<file path="config.mk">
export PLATFORM = asap7
export DESIGN_NAME = exponent_norm_upd
export DESIGN_NICKNAME = d
export VERILOG_FILES = /design/src/rtl/exponent_norm_upd.sv
export SDC_FILE = /design/constraint.sdc
export NUM_CORES = 1
export LEC_CHECK = 0
export BUFFER_PORTS_ARGS = -buffer_cell BUFx3_ASAP7_75t_R
export CELL_PAD_IN_SITES_DETAIL_PLACEMENT = 0
export CELL_PAD_IN_SITES_GLOBAL_PLACEMENT = 2
export CORE_MARGIN = 1
export CORE_UTILIZATION = 39
export CORNER = BC
export CTS_CLUSTER_DIAMETER = 20
export DETAILED_ROUTE_END_ITERATION = 16
export GPL_TIMING_DRIVEN = 0
export PLACE_DENSITY_LB_ADDON = 0.3
export SLEW_MARGIN = 20
export SYNTH_ARGS = -nofsm -noshare
export SYNTH_HDL_FRONTEND = slang
export SYNTH_SLANG_ARGS = --single-unit
</file>
<file path="constraint.sdc">
# times in ps, capacitances in fF
create_clock -name clk -period 300 [get_ports clk]
set_input_delay 0 -clock clk [delete_from_list [all_inputs] [get_ports clk]]
set_output_delay 0 -clock clk [all_outputs]
set_load 0.5 [all_outputs]
</file>
<file path="src/rtl/exponent_norm_upd.sv">
// Post-add normaliser: one right shift on mantissa carry or iterative left shifts until the
// hidden bit is set, with exponent saturate/clamp and status flags for the rounding stage.
module exponent_norm_upd #(
  parameter int unsigned EXP_WIDTH  = 8,
  parameter int unsigned MANT_WIDTH = 23
) (
  input  logic                  clk,
  input  logic                  rst,
  input  logic                  in_valid,
  output logic                  in_ready,
  input  logic [EXP_WIDTH-1:0]  exp_in,
  input  logic [MANT_WIDTH+1:0] mant_in,
  input  logic                  sign_in,
  output logic                  out_valid,
  input  logic                  out_ready,
  output logic [EXP_WIDTH-1:0]  exp_out,
  output logic [MANT_WIDTH-1:0] frac_out,
  output logic                  sign_out,
  output logic                  sticky_out,
  output logic                  overflow,
  output logic                  underflow,
  output logic                  zero
);

  localparam int unsigned MW    = MANT_WIDTH + 2;
  localparam int unsigned CNT_W = $clog2(MANT_WIDTH + 1);

  localparam logic [EXP_WIDTH-1:0] EXP_ONE    = EXP_WIDTH'(1);
  localparam logic [EXP_WIDTH-1:0] EXP_ALL1   = {EXP_WIDTH{1'b1}};
  localparam logic [EXP_WIDTH:0]   EXP_WIDE1  = (EXP_WIDTH + 1)'(1);
  localparam logic [EXP_WIDTH:0]   EXP_SAT    = {1'b0, {EXP_WIDTH{1'b1}}};
  localparam logic [CNT_W-1:0]     CNT_ONE    = CNT_W'(1);
  localparam logic [CNT_W-1:0]     CNT_LAST   = CNT_W'(MANT_WIDTH - 1);

  typedef enum logic [1:0] {StIdle, StCheck, StShift, StDone} state_e;

  state_e                 state_q;
  logic [EXP_WIDTH-1:0]   exp_q;
  logic [MW-1:0]          mant_q;
  logic [CNT_W-1:0]       cnt_q;
  logic                   sign_q;
  logic                   sticky_q;
  logic                   overflow_q;
  logic                   underflow_q;
  logic                   zero_q;

  // One guard bit on the increment so a carry out of the field is seen as saturation.
  logic [EXP_WIDTH:0]     exp_inc;
  logic [EXP_WIDTH-1:0]   exp_dec;

  assign exp_inc = {1'b0, exp_q} + EXP_WIDE1;
  assign exp_dec = exp_q - EXP_ONE;

  always_ff @(posedge clk or posedge rst) begin
    if (rst) begin
      state_q     <= StIdle;
      exp_q       <= '0;
      mant_q      <= '0;
      cnt_q       <= '0;
      sign_q      <= 1'b0;
      sticky_q    <= 1'b0;
      overflow_q  <= 1'b0;
      underflow_q <= 1'b0;
      zero_q      <= 1'b0;
    end else begin
      unique case (state_q)
        StIdle: begin
          if (in_valid) begin
            exp_q       <= exp_in;
            mant_q      <= mant_in;
            sign_q      <= sign_in;
            cnt_q       <= '0;
            sticky_q    <= 1'b0;
            overflow_q  <= 1'b0;
            underflow_q <= 1'b0;
            zero_q      <= 1'b0;
            state_q     <= StCheck;
          end
        end
        StCheck: begin
          state_q <= StDone;
          if (mant_q == '0) begin
            zero_q <= 1'b1;
            exp_q  <= '0;
            sign_q <= 1'b0;
          end else if (mant_q[MW-1]) begin
            if (exp_inc >= EXP_SAT) begin
              // Infinity: fraction and sticky are meaningless, keep flags exclusive.
              overflow_q <= 1'b1;
              exp_q      <= EXP_ALL1;
              mant_q     <= '0;
            end else begin
              mant_q   <= mant_q >> 1;
              sticky_q <= mant_q[0];
              exp_q    <= exp_inc[EXP_WIDTH-1:0];
            end
          end else if (mant_q[MW-2]) begin
            state_q <= StDone;
          end else if (exp_q <= EXP_ONE) begin
            underflow_q <= 1'b1;
            exp_q       <= '0;
          end else begin
            state_q <= StShift;
          end
        end
        StShift: begin
          mant_q <= {mant_q[MW-2:0], 1'b0};
          exp_q  <= exp_dec;
          cnt_q  <= cnt_q + CNT_ONE;
          if (mant_q[MW-3]) begin
            state_q <= StDone;
          end else if (exp_dec == EXP_ONE) begin
            underflow_q <= 1'b1;
            exp_q       <= '0;
            state_q     <= StDone;
          end else if (cnt_q == CNT_LAST) begin
            state_q <= StDone;
          end
        end
        StDone: begin
          if (out_ready) begin
            state_q <= StIdle;
          end
        end
        default: state_q <= StIdle;
      endcase
    end
  end

  assign in_ready   = (state_q == StIdle);
  assign out_valid  = (state_q == StDone);
  assign exp_out    = exp_q;
  assign frac_out   = mant_q[MANT_WIDTH-1:0];
  assign sign_out   = sign_q;
  assign sticky_out = sticky_q;
  assign overflow   = overflow_q;
  assign underflow  = underflow_q;
  assign zero       = zero_q;

endmodule

</file>
==> results of run 1 <==
routing by layer:
layer / global-route usage (%) / routed length (µm) / up-vias
M1: - / - / 1593
M2: 18.53 / 433 / 2309
M3: 18.38 / 601 / 201
M4: 2.513 / 88 / 52
M5: 2.422 / 42 / 0
M6: 0 / 0 / 0
M7: 0 / 0 / -
cell type report:
| type | instances | area (µm²) |
|---|---|---|
| inverter | 50 | 2.202 |
| multi-input combinational | 206 | 23.68 |
| fill | 673 | 53.74 |
| timing repair buffer | 149 | 11.94 |
| clock buffer | 8 | 1.050 |
| buffer | 50 | 3.835 |
| tie | 45 | 1.968 |
| sequential | 45 | 17.06 |
| tap | 80 | 2.333 |
flip-flops by register name (all words and copies together) (netlist names):
name        count
cnt_q           5
exp_out         8
mant_q         25
overflow        1
sign_out        1
state_q         2
sticky_out      1
underflow       1
zero            1
logic make-up after synthesis:
group                  synth area share [%]
AND/OR/NAND/NOR                       14.70
flip-flops                            36.45
buffers and inverters                 12.87
AO/OA/AOI/OAI                         34.52
other                               0.09346
XOR/XNOR                              1.371
metrics by stage:
step | setup WS (ps) | hold WS, ps
floorplan | 99.16 | 2.916
global placement | 81.96 | 14.30
detailed placement | 80.02 | 14.26
CTS | 76.44 | 0.3708
global route | 67.99 | 1.148
finish | 73.01 | -5.588
cell usage in the layout (no fill, tap or decap), types with 5 or more instances in the layout:
cell type / count
DFFASRHQNx1: 45
OA21x2: 9
BUFx4: 5
OR4x1: 5
BUFx3: 76
AND2x2: 6
AND3x1: 12
TIEHIx1: 45
OA211x2: 29
BUFx2: 121
OAI21x1: 7
OR3x1: 8
AND5x1: 5
NAND2x1: 10
AO21x1: 14
AOI21x1: 32
AOI22x1: 23
AND4x1: 13
INVx1: 49
power groups by stage:
stage	registers (mW)	logic, mW	clock network [mW]
after floorplan	0.510	1.17	0
after global placement	0.530	1.44	0
after detailed placement	0.530	1.45	0
after CTS	0.524	1.48	0.167
after global routing	0.532	1.55	0.173
final	0.523	1.48	0.164
path summary, 6_finish.rpt:
kind	endpoint	startpoint	slack, ps	depth (start not counted)
hold / removal	mant_q[6]$_DFFE_PP0P_	rst	-6	3
hold reg to reg	cnt_q[4]$_DFFE_PP0P_	cnt_q[4]$_DFFE_PP0P_	40	1
setup / recovery	mant_q[1]$_DFFE_PP0P_	state_q[1]$_DFFE_PP0P_	73	7
min in group clk	sign_out$_DFFE_PP0P_	sign_in	2	5
setup reg to reg	mant_q[1]$_DFFE_PP0P_	state_q[1]$_DFFE_PP0P_	73	7
max in group asynchronous	mant_q[22]$_DFFE_PP0P_	rst	270	3
worst min-delay path, cell delays in order:
cell   delay, ps
BUFx2         10
BUFx3         12
INVx2         45
==> reports/qor.csv, run 1 <==
stage,metric,value,unit
floorplan,initial_core_util,39.73,%
grt,overflow,0,
run,drv_cap,0,
yosys,syn-cell-area,46.80,µm²
clock_tree,insertion_delay,44,ps
power_and_ir_drop,p_sw_share,43.26,%
floorplan,design.core.area,117.8,µm²
yosys,synth_top_area_share,36.45,%
setup_path,path_max_fanout,10,
power_and_ir_drop,internal_power,1.228,mW
min_path,hold_path.class,input pin to async pin,
detailed_routing,dr.first_iter.drc_count,55,
clock_tree,cts_tree,built,
power_and_ir_drop,seq_power_share,24.2,%
floorplan,die_area,167.8,µm²
detailed_routing,dr.pass1.iters,4,
run_status,status,finished with violations,
final_layout,area_growth,36.88,%
place,placed_cell_area,57.55,µm²
place,place.gp.congestion,0.5832,
setup_path,critPathLaunchType,flip-flop,
timing,final_hold_viol_count,2,
yosys,synth_most_common_cell,INVx1,
power_and_ir_drop,total_power,2.165,mW
detailed_routing,wl_per_cell,1.842,µm
timing,rsz0062_at_grt,no,
power_and_ir_drop,powerDensity,33790,nW/µm²
setup_path,crit_family,buffers and inverters,
setup_path,path_buf_inv,3,
setup_path,path_cells,INVx1 > AND2x2 > BUFx3 > BUFx2 > AOI22x1 > OA211x2 > AOI21x1,
detailed_routing,drc,0,
grt,grt_pass1_vias,3998,
detailed_routing,via_per_inst,6.564,
setup_path,max_stage_delay,48,ps
final_layout,drive_gt1_share,48.46,%
detailed_routing,routed-via-count,4155,
floorplan,rows,40,
yosys,yosys.area.top_type,DFFASRHQNx1,
setup_path,critPathKind,flip-flop to flip-flop,
yosys,syn_area_per_cell,0.1330,µm²
detailed_routing,drt-total-wl,1166,µm
floorplan,die_w,12.95,µm
timing,setup_violations,0,
clock_tree,post_cts_resized,0,
timing,worstMarginPinSlew,160.0,ps
timing,relSlewSlack,50.00,%
yosys,synth_area_leaders,"DFFASRHQNx1, AOI21x1, OA211x2, AOI22x1, BUFx2",
setup_path,cp.arrival,257,ps
final_layout,instances_no_fill,633,
clock_tree,clockBufferDepth,2,
clock_tree,numCtsBuffers,5,
run_status,violations,hold timing,
timing,post-route-period-util,75.66,%
floorplan,die_height,12.95,µm
yosys,synth_cells,352,
power_and_ir_drop,combinationalPowerShare,68.2,%
yosys,ys_types,37,
clock_tree,root_buffer,BUFx4,
yosys,synthTopCellsByCount,"INVx1, BUFx2, DFFASRHQNx1",
yosys,ys_seq_elements,45,
final_layout,final_nets,590,
clock_tree,clock_sinks,45,
timing,max_freq,4.405,GHz
timing,finalSetupTns,0,ps
yosys,yosys_warnings,1,
power_and_ir_drop,net-switching-power,0.9364,mW
detailed_routing,postRouteAntennaNets,0,
timing,finClkSkew,3.850,ps
yosys,async_flop_share,100.0,%
power_and_ir_drop,leakage,31.89,nW
floorplan,ios,76,
setup_path,end_kind,flip-flop,
yosys,seq_area_frac_synth,36.45,%
yosys,synth_top_flop_cell,DFFASRHQNx1,
clock_tree,clk_pin_slew_worst_paths,21,ps
grt,grt_pass1_wl,1875,µm
final_layout,final_util,54.38,%
grt,grt_usage,8.595,%
final_layout,diodes,0,
timing,post-route-min-period,227.0,ps
clock_tree,cts_setup_buffers,0,
power_and_ir_drop,power.share.clock,7.6,%
place,dp_cells,550,
clock_tree,htreeDepth,2,
final_layout,final_area,64.06,µm²
place,dp_hpwl,837.4,µm
power_and_ir_drop,ir_worst_vdd,9.282,mV
clock_tree,ctsHoldBuffers,74,
timing,timing.hold.ws,-5.588,ps
setup_path,crit_slowest_cell,DFFASRHQNx1,
place,io_buffer_count,74,
setup_path,cp_data_required_time,330,ps
timing,drv_slew,0,
grt,grt_max_degree,46,
Power figures use the tool's default switching activity.
==> run 2, diff against run 1 <==
--- a/config.mk
+++ b/config.mk
@@ -9,7 +9,7 @@
 export CELL_PAD_IN_SITES_DETAIL_PLACEMENT = 0
 export CELL_PAD_IN_SITES_GLOBAL_PLACEMENT = 2
 export CORE_MARGIN = 1
-export CORE_UTILIZATION = 39
+export CORE_UTILIZATION = 36
 export CORNER = BC
 export CTS_CLUSTER_DIAMETER = 20
 export DETAILED_ROUTE_END_ITERATION = 16
==> constraint.sdc (replaced) <==
# times in ps, capacitances in fF
create_clock -name clk -period 210 [get_ports clk]
set_input_delay 0 -clock clk [delete_from_list [all_inputs] [get_ports clk]]
set_output_delay 0 -clock clk [all_outputs]
set_load 0.5 [all_outputs]
==> run 2 against run 1 <==
Against the previous run:
- the flow now finishes without violations
- combinational power increased by 54%
- utilization decreased by 1.3 points
- first-iteration DRC count is 42% higher
- non-clock buffer count grew 21
- register-to-register slack worse by 71 ps
- cell area grew 3.9%
- total power rose by 50%
- clock skew is 0.93 ps lower
==> reports/qor.csv, run 2 (synthesis results as in run 1) <==
stage,metric,value,unit,change
run_status,status,"finished, final reports clean",,was finished with violations
timing,final_hold_viol_count,0,,was 2
floorplan,rows,41,,was 40
detailed_routing,wl_m2,447,µm,was 433 µm
final_layout,top_register,mant_q,,unchanged
timing,post-route-period-util,98.97,%,was 75.66%
detailed_routing,drt-total-wl,1207,µm,was 1166 µm
grt,grt_max_degree,46,,unchanged
place,dp_slack,-10.29,ps,was 80.02 ps
timing,finClkSkew,2.915,ps,was 3.850 ps
clock_tree,root_buffer,BUFx4,,unchanged
timing,worstMarginPinSlew,164.2,ps,was 160.0 ps
floorplan,ios,76,,unchanged
floorplan,initial_core_util,37.28,%,was 39.73%
final_layout,diodes,0,,unchanged
final_layout,layout_commonest_cell,BUFx2,,unchanged
timing,relSlewSlack,48.69,%,was 50.00%
clock_tree,clockBufferDepth,2,,unchanged
final_layout,seqCellArea,17.06,µm²,unchanged
floorplan,die_w,13.40,µm,was 12.95 µm
setup_path,critPathLaunchType,flip-flop,,unchanged
timing,finalSetupTns,0,ps,unchanged
power_and_ir_drop,leakage,34.50,nW,was 31.89 nW
timing,fin_ws,2.168,ps,was 73.01 ps
setup_path,path_max_fanout,10,,unchanged
final_layout,drive_gt1_share,50.70,%,was 48.46%
timing,drv_slew,0,,unchanged
timing,setup_violations,0,,unchanged
grt,grtUsagem3,17.23,%,was 18.38%
place,place.gp.congestion,0.5674,,was 0.5832
min_path,hold_path.class,input pin to flip-flop,,was input pin to async pin
timing,rsz0062_at_grt,yes,,was no
clock_tree,clk_pin_slew_worst_paths,19,ps,was 21 ps
grt,grt.busiest_layer,M2,,unchanged
setup_path,end_kind,flip-flop,,unchanged
final_layout,multi_input_area,23.79,µm²,was 23.68 µm²
grt,grt_use_m2,17.35,%,was 18.53%
detailed_routing,postRouteAntennaNets,0,,unchanged
final_layout,area_growth,42.24,%,was 36.88%
detailed_routing,wl_m4,87,µm,was 88 µm
final_layout,final_nets,611,,was 590
detailed_routing,routed-via-count,4195,,"was 4,155"
final_layout,layout_common_cells,"BUFx2, BUFx3, INVx1",,unchanged
floorplan,design.core.area,125.5,µm²,was 117.8 µm²
setup_path,cp_data_required_time,249,ps,was 330 ps
power_and_ir_drop,total_power,3.251,mW,was 2.165 mW
detailed_routing,dr.first_iter.drc_count,78,,was 55
detailed_routing,dr.pass1.iters,3,,was 4
run,drv_cap,0,,unchanged
detailed_routing,wl_m3,621,µm,was 601 µm
detailed_routing,via_per_inst,6.395,,was 6.564
timing,post-route-min-period,207.8,ps,was 227.0 ps
floorplan,die_height,13.40,µm,was 12.95 µm
grt,grt_pass1_vias,4002,,"was 3,998"
grt,overflow,0,,unchanged
grt,grt_pass1_wl,1883,µm,was 1875 µm
clock_tree,clock_sinks,45,,unchanged
setup_path,r2r_slack,2,ps,was 73 ps
clock_tree,cts_tree,built,,unchanged
grt,grt_usage,8.219,%,was 8.595%
timing,max_freq,4.812,GHz,was 4.405 GHz
clock_tree,htreeDepth,2,,unchanged
detailed_routing,wl_per_cell,1.840,µm,was 1.842 µm
clock_tree,insertion_delay,44,ps,about the same
power_and_ir_drop,powerDensity,48830,nW/µm²,"was 33,790 nW/µm²"
place,dp_hpwl,864.2,µm,was 837.4 µm
power_and_ir_drop,ir_worst_vdd,9.959,mV,was 9.282 mV
clock_tree,numCtsBuffers,5,,unchanged
final_layout,largest_reg_flops,25,,unchanged
setup_path,cp.arrival,246,ps,was 257 ps
detailed_routing,drc,0,,unchanged
final_layout,n_fill_cell,782,,was 673
place,io_buffer_count,74,,unchanged
setup_path,critPathKind,flip-flop to flip-flop,,unchanged
grt,grt_util_m4,2.296,%,was 2.513%
floorplan,die_area,179.6,µm²,was 167.8 µm²
timing,timing.hold.ws,1.867,ps,was -5.588 ps
[run 2: power by group]
group / switching, mW / internal [mW] / leakage, nW
clock: 0.108 / 0.132 / 0.913
combinational: 1.11 / 1.17 / 28.3
sequential: 0.159 / 0.572 / 5.28
total: 1.37 / 1.88 / 34.5
[run 2: per-stage QoR]
step                      std cells  cell area (µm²)  util (%)
after floorplan                 396            48.73         -
after global placement          552            57.59     45.88
after detailed placement        552            57.61     45.89
after CTS                       637            64.52     51.39
after global routing            656            66.57     53.03
final                           656            66.57     53.03
[run 2: area by class of cell]
type                            instances  area share, %
Multi-Input combinational cell        206          35.74
Buffer                                 50          6.395
Inverter                               50          3.351
Sequential cell                        45          25.62
Timing Repair Buffer                  170          20.70
Tie cell                               45          2.957
Clock buffer                            8          1.643
Tap cell                               82          3.592
[run 2: worst paths after layout]
check                                    endpoint                   start  depth (start not counted)
hold reg to reg              cnt_q[4]$_DFFE_PP0P_    cnt_q[4]$_DFFE_PP0P_                          1
setup / recovery           mant_q[23]$_DFFE_PP0P_  exp_out[7]$_DFFE_PP0P_                          7
min in group asynchronous   mant_q[4]$_DFFE_PP0P_                     rst                          4
hold / removal             exp_out[2]$_DFFE_PP0P_               exp_in[2]                          5
setup reg to reg           mant_q[23]$_DFFE_PP0P_  exp_out[7]$_DFFE_PP0P_                          7
max in group asynchronous    cnt_q[4]$_DFFE_PP0P_                     rst                          4
[run 2: what timing repair did]
action / in CTS / in global routing
setup buffers: 3 / 18
pin swaps: 3 / 7
hold endpoints to repair: 89 / 1
gates resized for setup: 7 / 17
cloned: 0 / 0
hold buffers: 74 / 1
endpoints found under the setup margin: 24 / 30
[run 2: critical path, cell delays in order, from the launching register on]
cell and delay (ps):
DFFASRHQNx1 44, BUFx6f 18, OR3x1 25, OR5x2 45, NAND2x2 18, BUFx6f 18, AND4x1 25, AOI21x1 7
[run 2: routing by layer]
| layer | part of all wire [%] | vias up |
|---|---|---|
| M7 | 0 | - |
| M6 | 0 | 0 |
| M5 | 4.2 | 0 |
| M4 | 7.2 | 49 |
| M3 | 51 | 205 |
| M2 | 37 | 2306 |
| M1 | - | 1635 |
==> run 3, diff against run 2 <==
--- a/config.mk
+++ b/config.mk
@@ -14,7 +14,7 @@
 export CTS_CLUSTER_DIAMETER = 20
 export DETAILED_ROUTE_END_ITERATION = 16
 export GPL_TIMING_DRIVEN = 0
-export PLACE_DENSITY_LB_ADDON = 0.3
+export PLACE_DENSITY = 0.9
 export SLEW_MARGIN = 20
 export SYNTH_ARGS = -nofsm -noshare
 export SYNTH_HDL_FRONTEND = slang
==> run 3 against run 2 <==
Against the previous run:
- total power decreased by 1.9%
- sequential power increased by 1%
- critical endpoint is now mant_q[18]$_DFFE_PP0P_
- cell area decreased by 0.50%
- critical path type unchanged
- largest power group unchanged
- non-clock buffer count decreased by 3
- global-route usage decreased by 0.31 points
- clock power decreased by 18%
- flip-flop and latch count unchanged
- die area unchanged
- wire length decreased by 4.1%
==> reports/qor.csv, run 3 (synthesis results as in run 1) <==
stage,metric,value,unit,change
setup_path,end_kind,flip-flop,,unchanged
timing,timing.hold.ws,1.368,ps,was 1.867 ps
floorplan,rows,41,,unchanged
final_layout,final_area,66.24,µm²,was 66.57 µm²
grt,grt_pass1_wl,1849,µm,was 1883 µm
setup_path,r2r_end,mant_q[18]$_DFFE_PP0P_,,was mant_q[23]$_DFFE_PP0P_
detailed_routing,postRouteAntennaNets,0,,unchanged
clock_tree,htreeDepth,2,,unchanged
timing,drv_slew,0,,unchanged
final_layout,area_growth,41.53,%,was 42.24%
timing,setup_violations,0,,unchanged
setup_path,path_max_fanout,10,,unchanged
timing,max_freq,4.821,GHz,was 4.812 GHz
timing,post-route-period-util,98.78,%,was 98.97%
timing,finClkSkew,4.347,ps,was 2.915 ps
clock_tree,clock_sinks,45,,unchanged
final_layout,seqCellArea,17.06,µm²,unchanged
floorplan,initial_core_util,37.28,%,unchanged
power_and_ir_drop,ir_worst_vdd,11.17,mV,was 9.959 mV
detailed_routing,dr.first_iter.drc_count,69,,was 78
final_layout,top_register,mant_q,,unchanged
final_layout,drive_gt1_share,50.61,%,was 50.70%
timing,final_hold_viol_count,0,,unchanged
final_layout,multi_input_area,23.97,µm²,was 23.79 µm²
detailed_routing,dr.pass1.iters,4,,was 3
final_layout,n_fill_cell,734,,was 782
place,placed_cell_area,57.61,µm²,unchanged
timing,rsz0062_at_grt,yes,,unchanged
setup_path,cp.arrival,246,ps,about the same
min_path,hp-start,exp_in[4],,was exp_in[2]
final_layout,final_nets,608,,was 611
final_layout,largest_reg_flops,25,,unchanged
floorplan,die_height,13.40,µm,unchanged
setup_path,critPathKind,flip-flop to flip-flop,,unchanged
grt,grt_max_degree,46,,unchanged
min_path,hold_path.class,input pin to flip-flop,,unchanged
setup_path,r2r_slack,3,ps,was 2 ps
floorplan,ios,76,,unchanged
floorplan,design.core.area,125.5,µm²,unchanged
timing,worstMarginPinSlew,151.7,ps,was 164.2 ps
detailed_routing,routed-via-count,4194,,"was 4,195"
detailed_routing,wl_per_cell,1.773,µm,was 1.840 µm
final_layout,layout_commonest_cell,BUFx2,,unchanged
place,place.gp.congestion,0.5586,,was 0.5674
power_and_ir_drop,powerDensity,48160,nW/µm²,"was 48,830 nW/µm²"
detailed_routing,via_per_inst,6.423,,was 6.395
grt,grt_usage,7.910,%,was 8.219%
clock_tree,clk_pin_slew_worst_paths,21,ps,was 19 ps
clock_tree,numCtsBuffers,5,,unchanged
min_path,whs_path_depth,4,,was 5
min_path,min_to,exp_out[4]$_DFFE_PP0P_,,was exp_out[2]$_DFFE_PP0P_
run,drv_cap,0,,unchanged
clock_tree,root_buffer,BUFx4,,unchanged
setup_path,r2r-start,exp_out[5]$_DFFE_PP0P_,,was exp_out[7]$_DFFE_PP0P_
setup_path,cp_data_required_time,249,ps,about the same
run_status,status,"finished, final reports clean",,unchanged
timing,post-route-min-period,207.4,ps,was 207.8 ps
floorplan,die_w,13.40,µm,unchanged
timing,relSlewSlack,52.59,%,was 48.69%
power_and_ir_drop,leakage,34.14,nW,was 34.50 nW
clock_tree,cts_tree,built,,unchanged
place,io_buffer_count,74,,unchanged
final_layout,diodes,0,,unchanged
detailed_routing,drt-total-wl,1158,µm,was 1207 µm
grt,grt_pass1_vias,3962,,"was 4,002"
floorplan,die_area,179.6,µm²,unchanged
setup_path,critPathLaunchType,flip-flop,,unchanged
clock_tree,clockBufferDepth,2,,unchanged
grt,overflow,0,,unchanged
place,dp_hpwl,843.7,µm,was 864.2 µm
final_layout,layout_common_cells,"BUFx2, BUFx3, INVx1",,unchanged
clock_tree,insertion_delay,45,ps,was 44 ps
detailed_routing,drc,0,,unchanged
setup_path,worst_r2r_path_depth,7,,unchanged
-- run 3: cell count changes in the layout (fill, tap and decap cells not counted), sizes merged --
cell  delta
BUF      -5
INV      +2
-- run 3: what timing repair did --
| item | in CTS | in global routing |
|---|---|---|
| hold buffers | 73 | 0 |
| endpoints found under the setup margin | 22 | 30 |
| gates cloned | 0 | 1 |
| hold endpoints to repair | 88 | 0 |
| setup buffers | 0 | 19 |
| pin swaps | 3 | 7 |
| gates resized for setup | 8 | 16 |
-- run 3: through the flow --
stage / util [%] / TNS [ps] / setup slack (ps) / total power [mW] / std cells
after floorplan: - / 0 / 9.164 / 2.404 / 396
after global placement: 45.88 / -62.59 / -10.86 / 2.814 / 552
after detailed placement: 45.89 / -65.37 / -11.29 / 2.821 / 552
after CTS: 50.95 / 0 / 0.3385 / 3.061 / 633
after global routing: 52.76 / -3.999 / -0.8390 / 3.311 / 653
final: 52.76 / 0 / 2.571 / 3.190 / 653
-- run 3: area by class of cell --
type                    instances  share of cell area [%]
plain buffers                  50                   6.383
clock buffers                   6                   1.035
clock inverters                 2                  0.2421
inverters                      50                   3.368
multi-input cells             206                   36.19
flip-flops and latches         45                   25.75
well taps                      82                   3.610
tie cells                      45                   2.972
repair buffers                167                   20.45
-- run 3: how the worst max path moves through the flow --
| stage | start | end |
|---|---|---|
| 3_5_place_dp | state_q[1]$_DFFE_PP0P_ | mant_q[3]$_DFFE_PP0P_ |
| 2_1_floorplan | state_q[1]$_DFFE_PP0P_ | mant_q[1]$_DFFE_PP0P_ |
| 5_1_grt | exp_out[5]$_DFFE_PP0P_ | mant_q[16]$_DFFE_PP0P_ |
| 3_3_place_gp | state_q[1]$_DFFE_PP0P_ | mant_q[3]$_DFFE_PP0P_ |
| 6_report | exp_out[5]$_DFFE_PP0P_ | mant_q[18]$_DFFE_PP0P_ |
| 4_1_cts | exp_out[7]$_DFFE_PP0P_ | mant_q[23]$_DFFE_PP0P_ |
-- run 3: report_power, final --
part | switching (mW) | internal, mW | total, mW
sequential | 0.166 | 0.572 | 0.738
clock | 0.113 | 0.0843 | 0.197
combinational | 1.09 | 1.16 | 2.26
-- run 3: metal layers --
metal	up-vias	wire length, µm	track usage, %
M6	0	0	0
M3	242	587	16.50
M4	40	96	2.653
M5	0	40	2.282
M7	-	0	0
M2	2283	433	17.10
M1	1629	-	-
-- run 3: critical path, stage by stage, from the launching register on --
cell         delay (ps)
DFFASRHQNx1          44
BUFx6f               17
OR3x1                23
OR5x2                46
NAND2x2              20
BUFx6f               19
OA211x2              21
AOI21x1               7
